## config.mk

```make
export PLATFORM = asap7
export DESIGN_NAME = rip_cnt_sampler
export DESIGN_NICKNAME = d
export VERILOG_FILES = /design/src/rtl/rip_cnt_pkg.sv /design/src/rtl/rip_cnt_sync.sv /design/src/rtl/rip_cnt_sampler.sv
export SDC_FILE = /design/constraint.sdc
export NUM_CORES = 1
export LEC_CHECK = 0
export ABC_AREA = 0
export ABC_CLOCK_PERIOD_IN_PS = 650
export BUFFER_PORTS_ARGS = -buffer_cell BUFx4_ASAP7_75t_R
export CAP_MARGIN = 0
export CORE_MARGIN = 1
export CORE_UTILIZATION = 35
export CORNER = WC
export DETAILED_ROUTE_END_ITERATION = 8
export SLEW_MARGIN = 30
export SYNTH_ARGS = -nofsm -noshare
export SYNTH_HDL_FRONTEND = slang
export SYNTH_SLANG_ARGS = --single-unit
```

## constraint.sdc

```tcl
# times in ps, capacitances in fF
create_clock -name clk -period 650 [get_ports clk]
set_input_delay 0 -clock clk [delete_from_list [all_inputs] [get_ports clk]]
set_output_delay 0 -clock clk [all_outputs]
set_load 2 [all_outputs]
```

## src/rtl/rip_cnt_pkg.sv

```systemverilog
// Shared definitions for the ripple-counter sampler: tracker state encoding and default widths.
package rip_cnt_pkg;

    typedef enum logic {
        INIT  = 1'b0,
        TRACK = 1'b1
    } state_t;

    localparam int CNT_W_DEF         = 4;
    localparam int SYNC_STAGES_DEF   = 2;
    localparam int STABLE_CYCLES_DEF = 2;
    localparam int EXT_W_DEF         = 16;
    localparam int DLT_W_DEF         = 6;

endpackage

```

## src/rtl/rip_cnt_sync.sv

```systemverilog
// Brings the asynchronous ripple count into the clk domain and only accepts a value once it
// has been seen unchanged for enough consecutive synchronized samples.
module rip_cnt_sync
    import rip_cnt_pkg::*;
#(
    parameter int CNT_W         = CNT_W_DEF,
    parameter int SYNC_STAGES   = SYNC_STAGES_DEF,
    parameter int STABLE_CYCLES = STABLE_CYCLES_DEF
) (
    input  logic             clk,
    input  logic             rstn,
    input  logic [CNT_W-1:0] count_in,
    output logic             accept,
    output logic [CNT_W-1:0] acc_val
);

    localparam int STAB_W = (STABLE_CYCLES < 1) ? 1 : $clog2(STABLE_CYCLES + 1);

    logic [SYNC_STAGES-1:0][CNT_W-1:0] sync_q;
    logic [CNT_W-1:0]                  s;
    logic [CNT_W-1:0]                  cand;
    logic [STAB_W-1:0]                 stab;

    assign s = sync_q[SYNC_STAGES-1];

    // stab saturates at STABLE_CYCLES so a long-held value produces exactly one accept
    always_ff @(posedge clk or negedge rstn) begin
        if (!rstn) begin
            sync_q <= '0;
            cand   <= '0;
            stab   <= '0;
        end else begin
            sync_q <= {sync_q[SYNC_STAGES-2:0], count_in};
            if (s != cand) begin
                cand <= s;
                stab <= '0;
            end else if (stab < STAB_W'(STABLE_CYCLES)) begin
                stab <= stab + 1'b1;
            end
        end
    end

    assign accept  = (s == cand) && (stab == STAB_W'(STABLE_CYCLES - 1));
    assign acc_val = cand;

endmodule

```

## src/rtl/rip_cnt_sampler.sv

```systemverilog
// Turns filtered ripple-counter values into a wrap-extended count and a saturating
// increment accumulator handed to a consumer over valid/ready.
module rip_cnt_sampler
    import rip_cnt_pkg::*;
#(
    parameter int CNT_W         = CNT_W_DEF,
    parameter int SYNC_STAGES   = SYNC_STAGES_DEF,
    parameter int STABLE_CYCLES = STABLE_CYCLES_DEF,
    parameter int EXT_W         = EXT_W_DEF,
    parameter int DLT_W         = DLT_W_DEF
) (
    input  logic             clk,
    input  logic             rstn,
    input  logic             clr,
    input  logic [CNT_W-1:0] count_in,
    output logic [EXT_W-1:0] ext_count,
    output logic             wrap,
    output logic [DLT_W-1:0] delta,
    output logic             delta_valid,
    input  logic             delta_ready,
    output logic             ovf
);

    logic             accept;
    logic [CNT_W-1:0] acc_val;

    state_t           state_q, state_d;
    logic [CNT_W-1:0] last_q, last_d;
    logic [EXT_W-1:0] ext_q;
    logic [DLT_W-1:0] pend_q, pend_base;
    logic [DLT_W:0]   pend_sum;
    logic [CNT_W-1:0] step;
    logic             wrap_q, wrap_d;
    logic             ovf_q;
    logic             xfer;

    rip_cnt_sync #(
        .CNT_W         (CNT_W),
        .SYNC_STAGES   (SYNC_STAGES),
        .STABLE_CYCLES (STABLE_CYCLES)
    ) u_sync (
        .clk      (clk),
        .rstn     (rstn),
        .count_in (count_in),
        .accept   (accept),
        .acc_val  (acc_val)
    );

    // The first accepted value after INIT is only a baseline; modular subtraction absorbs wrap
    always_comb begin
        state_d = state_q;
        last_d  = last_q;
        step    = '0;
        wrap_d  = 1'b0;
        if (accept) begin
            case (state_q)
                INIT: begin
                    last_d  = acc_val;
                    state_d = TRACK;
                end
                TRACK: begin
                    if (acc_val != last_q) begin
                        step   = acc_val - last_q;
                        wrap_d = (acc_val < last_q);
                        last_d = acc_val;
                    end
                end
                default: ;
            endcase
        end
        if (clr) begin
            state_d = INIT;
            step    = '0;
            wrap_d  = 1'b0;
        end
    end

    assign xfer      = delta_valid && delta_ready;
    assign pend_base = xfer ? '0 : pend_q;
    assign pend_sum  = {1'b0, pend_base} + {{(DLT_W + 1 - CNT_W){1'b0}}, step};

    always_ff @(posedge clk or negedge rstn) begin
        if (!rstn) begin
            state_q <= INIT;
            last_q  <= '0;
            ext_q   <= '0;
            pend_q  <= '0;
            wrap_q  <= 1'b0;
            ovf_q   <= 1'b0;
        end else begin
            state_q <= state_d;
            last_q  <= last_d;
            wrap_q  <= wrap_d;
            if (clr) begin
                ext_q  <= '0;
                pend_q <= '0;
                ovf_q  <= 1'b0;
            end else begin
                ext_q <= ext_q + {{(EXT_W - CNT_W){1'b0}}, step};
                if (pend_sum[DLT_W]) begin
                    pend_q <= '1;
                    ovf_q  <= 1'b1;
                end else begin
                    pend_q <= pend_sum[DLT_W-1:0];
                end
            end
        end
    end

    assign ext_count   = ext_q;
    assign wrap        = wrap_q;
    assign delta       = pend_q;
    assign delta_valid = (pend_q != '0);
    assign ovf         = ovf_q;

endmodule

```

==> results.cfg <==
[synth]
synth-main-ff-cell = DFFASRHQNx1
synth_cell_type_count = 34
yosys_register_bits = 43
synth_cells = 274
synthArstFlopShare_pct = 100
avgSynthCellArea_um2 = 0.140
syn-cell-area_um2 = 38.3
yosys_warnings = 1
ys_seq_area_share_pct = 42.6

[finish]
antennaDiodeCount = 0
nets = 400
layout_commonest_cell = INVx1
fillers = 601
syn2layout_area_growth_pct = 27.1
utilization_pct = 45.5
layout_common_cells = INVx1, BUFx2, DFFASRHQNx1, TIEHIx1, BUFx4
drive_gt1_share_pct = 40.3

[clock_tree]
tritoncts = done
cts_made_buffers = 5
insertion_delay_ps = 86
cts_root_buf = BUFx2
clockBufferDepth = 2
htreeDepth = 2
clock-sinks = 43
clk_pin_slew_worst_paths_ps = 66

[power_and_ir_drop]
ir_worst_vdd_uv = 837
p_clk_share_pct = 28.0
power.leakage_nw = 586
power_uw = 104
p_int_uw = 64.4
p_comb_share_pct = 29.6
power.density_nw_per_um2 = 2130
p_switching_uw = 38.8
swShare_pct = 37.4
p_seq_share_pct = 42.4

[global_route]
overflow = 0
grt_pass1_wl_mm = 1.13
grt_max_degree = 44
grt_pass1_vias = 2514
grt_use_total_pct = 5.67

[outcome]
status = complete, no violations

[detailed_routing]
antenna_left = 0
dr.pass1.iters = 3
drt-total-wl_um = 703
drt_first_iter_violations = 47
vias = 2704
drc = 0
wire_per_inst_um = 1.51
viasPerCell = 5.80

[floorplan]
core.rowCount = 38
die_x_um = 12.5
die_h_um = 12.5
io_pins = 33
start_util_pct = 35.8
core_um2 = 107
die-area_um2 = 155

[timing]
fmax_mhz = 1550
slew_headroom_pct = 39.8
timing.final.crit_share_pct = 99.1
finClkSkew_ps = 9.81
final-hold-violation-count = 0
period_minus_slack_ps = 644
rsz0062_at_grt = yes
slew_viol_final = 0
finalSetupViolCount = 0
tightest_slew_ps = 193

[setup_path]
path_max_fanout = 6
end_kind = flop
path_class = flop to flop
start_kind = flop
arrival_ps = 703
crit_required_ps = 709

[job]
drv_cap = 0

[placed_design]
gp_congestion = 0.559
hpwl_um = 504
portBuffers = 32

[hold_path]
hp-class = input pin to async pin
[cells in the mapped netlist (6+ instances only)]
cell type / count / area share [%]
OAI21x1: 7 / 2.1
OR2x2: 8 / 1.8
NOR2x1: 11 / 2.5
DFFASRHQNx1: 43 / 43
AND2x2: 8 / 1.8
AND3x1: 12 / 2.7
AOI21x1: 15 / 4.6
OR3x1: 21 / 4.8
BUFx2: 6 / 1.1
NAND2x1: 11 / 2.5
INVx1: 50 / 5.7
OA21x2: 15 / 4.0
AO21x1: 8 / 1.8
XNOR2x2: 16 / 6.7
[critical path, cell delays in order (launching register included)]
cell	delay, ps
DFFASRHQNx1	132
NAND2x1	41
FAx1	92
OR3x1	59
INVx1	22
FAx1	36
AO21x1	41
AND2x2	32
OA33x2	80
XNOR2x2	52
AND2x2	28
[path summary, 6_finish.rpt]
kind / from / end / slack, ps / cells after the start
setup / recovery: u_sync.acc_val[0] / ext_count[4] / 6 / 10
min in group clk: delta_ready / delta[4] / 12 / 4
setup reg to reg: u_sync.acc_val[0] / ext_count[4] / 6 / 10
max in group asynchronous: rstn / ext_count[3] / 596 / 5
hold reg to reg: u_sync.sync_q[1] / u_sync.s[1] / 66 / 1
hold / removal: rstn / u_sync.sync_q[2] / 7 / 5
[registers in the layout (all words and copies together) (netlist names)]
| name | flops |
|---|---|
| u_sync.sync_q | 4 |
| wrap | 1 |
| last_q | 4 |
| u_sync.acc_val | 4 |
| ext_count | 16 |
| u_sync.stab | 2 |
| state_q | 1 |
| u_sync.s | 4 |
| ovf | 1 |
| delta | 6 |
[stage by stage]
| step | std cells | area, um^2 | worst slack [ps] | hold WS [ps] | TNS (ps) |
|---|---|---|---|---|---|
| global placement | 429 | 45.7 | 19.1 | 18.5 | 0 |
| detailed placement | 429 | 45.7 | 10.2 | 18.6 | 0 |
| finish | 466 | 48.7 | 5.93 | 6.68 | 0 |
| floorplan | 316 | 40.1 | 2.68 | -28.2 | 0 |
| CTS | 463 | 48.3 | 4.23 | 2.49 | 0 |
| global route | 466 | 48.7 | -8.73 | 1.43 | -37.3 |
[power groups by stage]
stage | registers, mW | logic (mW) | clock network [mW]
after floorplan | 0.0453 | 0.0217 | 0
after global placement | 0.0452 | 0.0276 | 0
after detailed placement | 0.0453 | 0.0278 | 0
after CTS | 0.0441 | 0.0299 | 0.0302
after global routing | 0.0443 | 0.0322 | 0.0321
final | 0.0440 | 0.0307 | 0.0291
[final cells by class]
type	count	area, um^2	share of cell area (%)
multi-input cells	171	18.9	38.9
flip-flops and latches	43	16.3	33.5
repair buffers	75	6.52	13.4
well taps	76	2.22	4.55
inverters	50	2.20	4.53
tie cells	43	1.88	3.87
clock buffers	5	0.365	0.749
clock inverters	3	0.233	0.479
[layer usage]
| metal | GRT usage (%) | vias up | wire (um) |
|---|---|---|---|
| M1 | - | 1071 | - |
| M2 | 12.4 | 1499 | 281 |
| M3 | 11.3 | 107 | 340 |
| M4 | 1.83 | 27 | 51 |
| M5 | 2.22 | 0 | 30 |
| M6 | 0 | 0 | 0 |
| M7 | 0 | - | 0 |
[logic make-up (layout without fill, tap and decap cells)]
family / Yosys count / after routing / synth area share [%]
fa+ha+maj: 7 / 7 / 2.97
other cells: 1 / 43 / 0.114
flops: 43 / 43 / 42.6
simple gates: 87 / 87 / 20.8
xor+xnor: 23 / 23 / 9.75
buf+inv: 60 / 133 / 8.30
compound gates: 53 / 54 / 15.5
[what timing repair did]
item,in CTS,in global routing
endpoints found under the setup margin,1,15
setup buffers,1,2
pin swaps,1,4
hold buffers,25,0
endpoints found under the hold margin,55,0
gates cloned,0,1
Note: power is estimated with default switching activity, not from simulation.
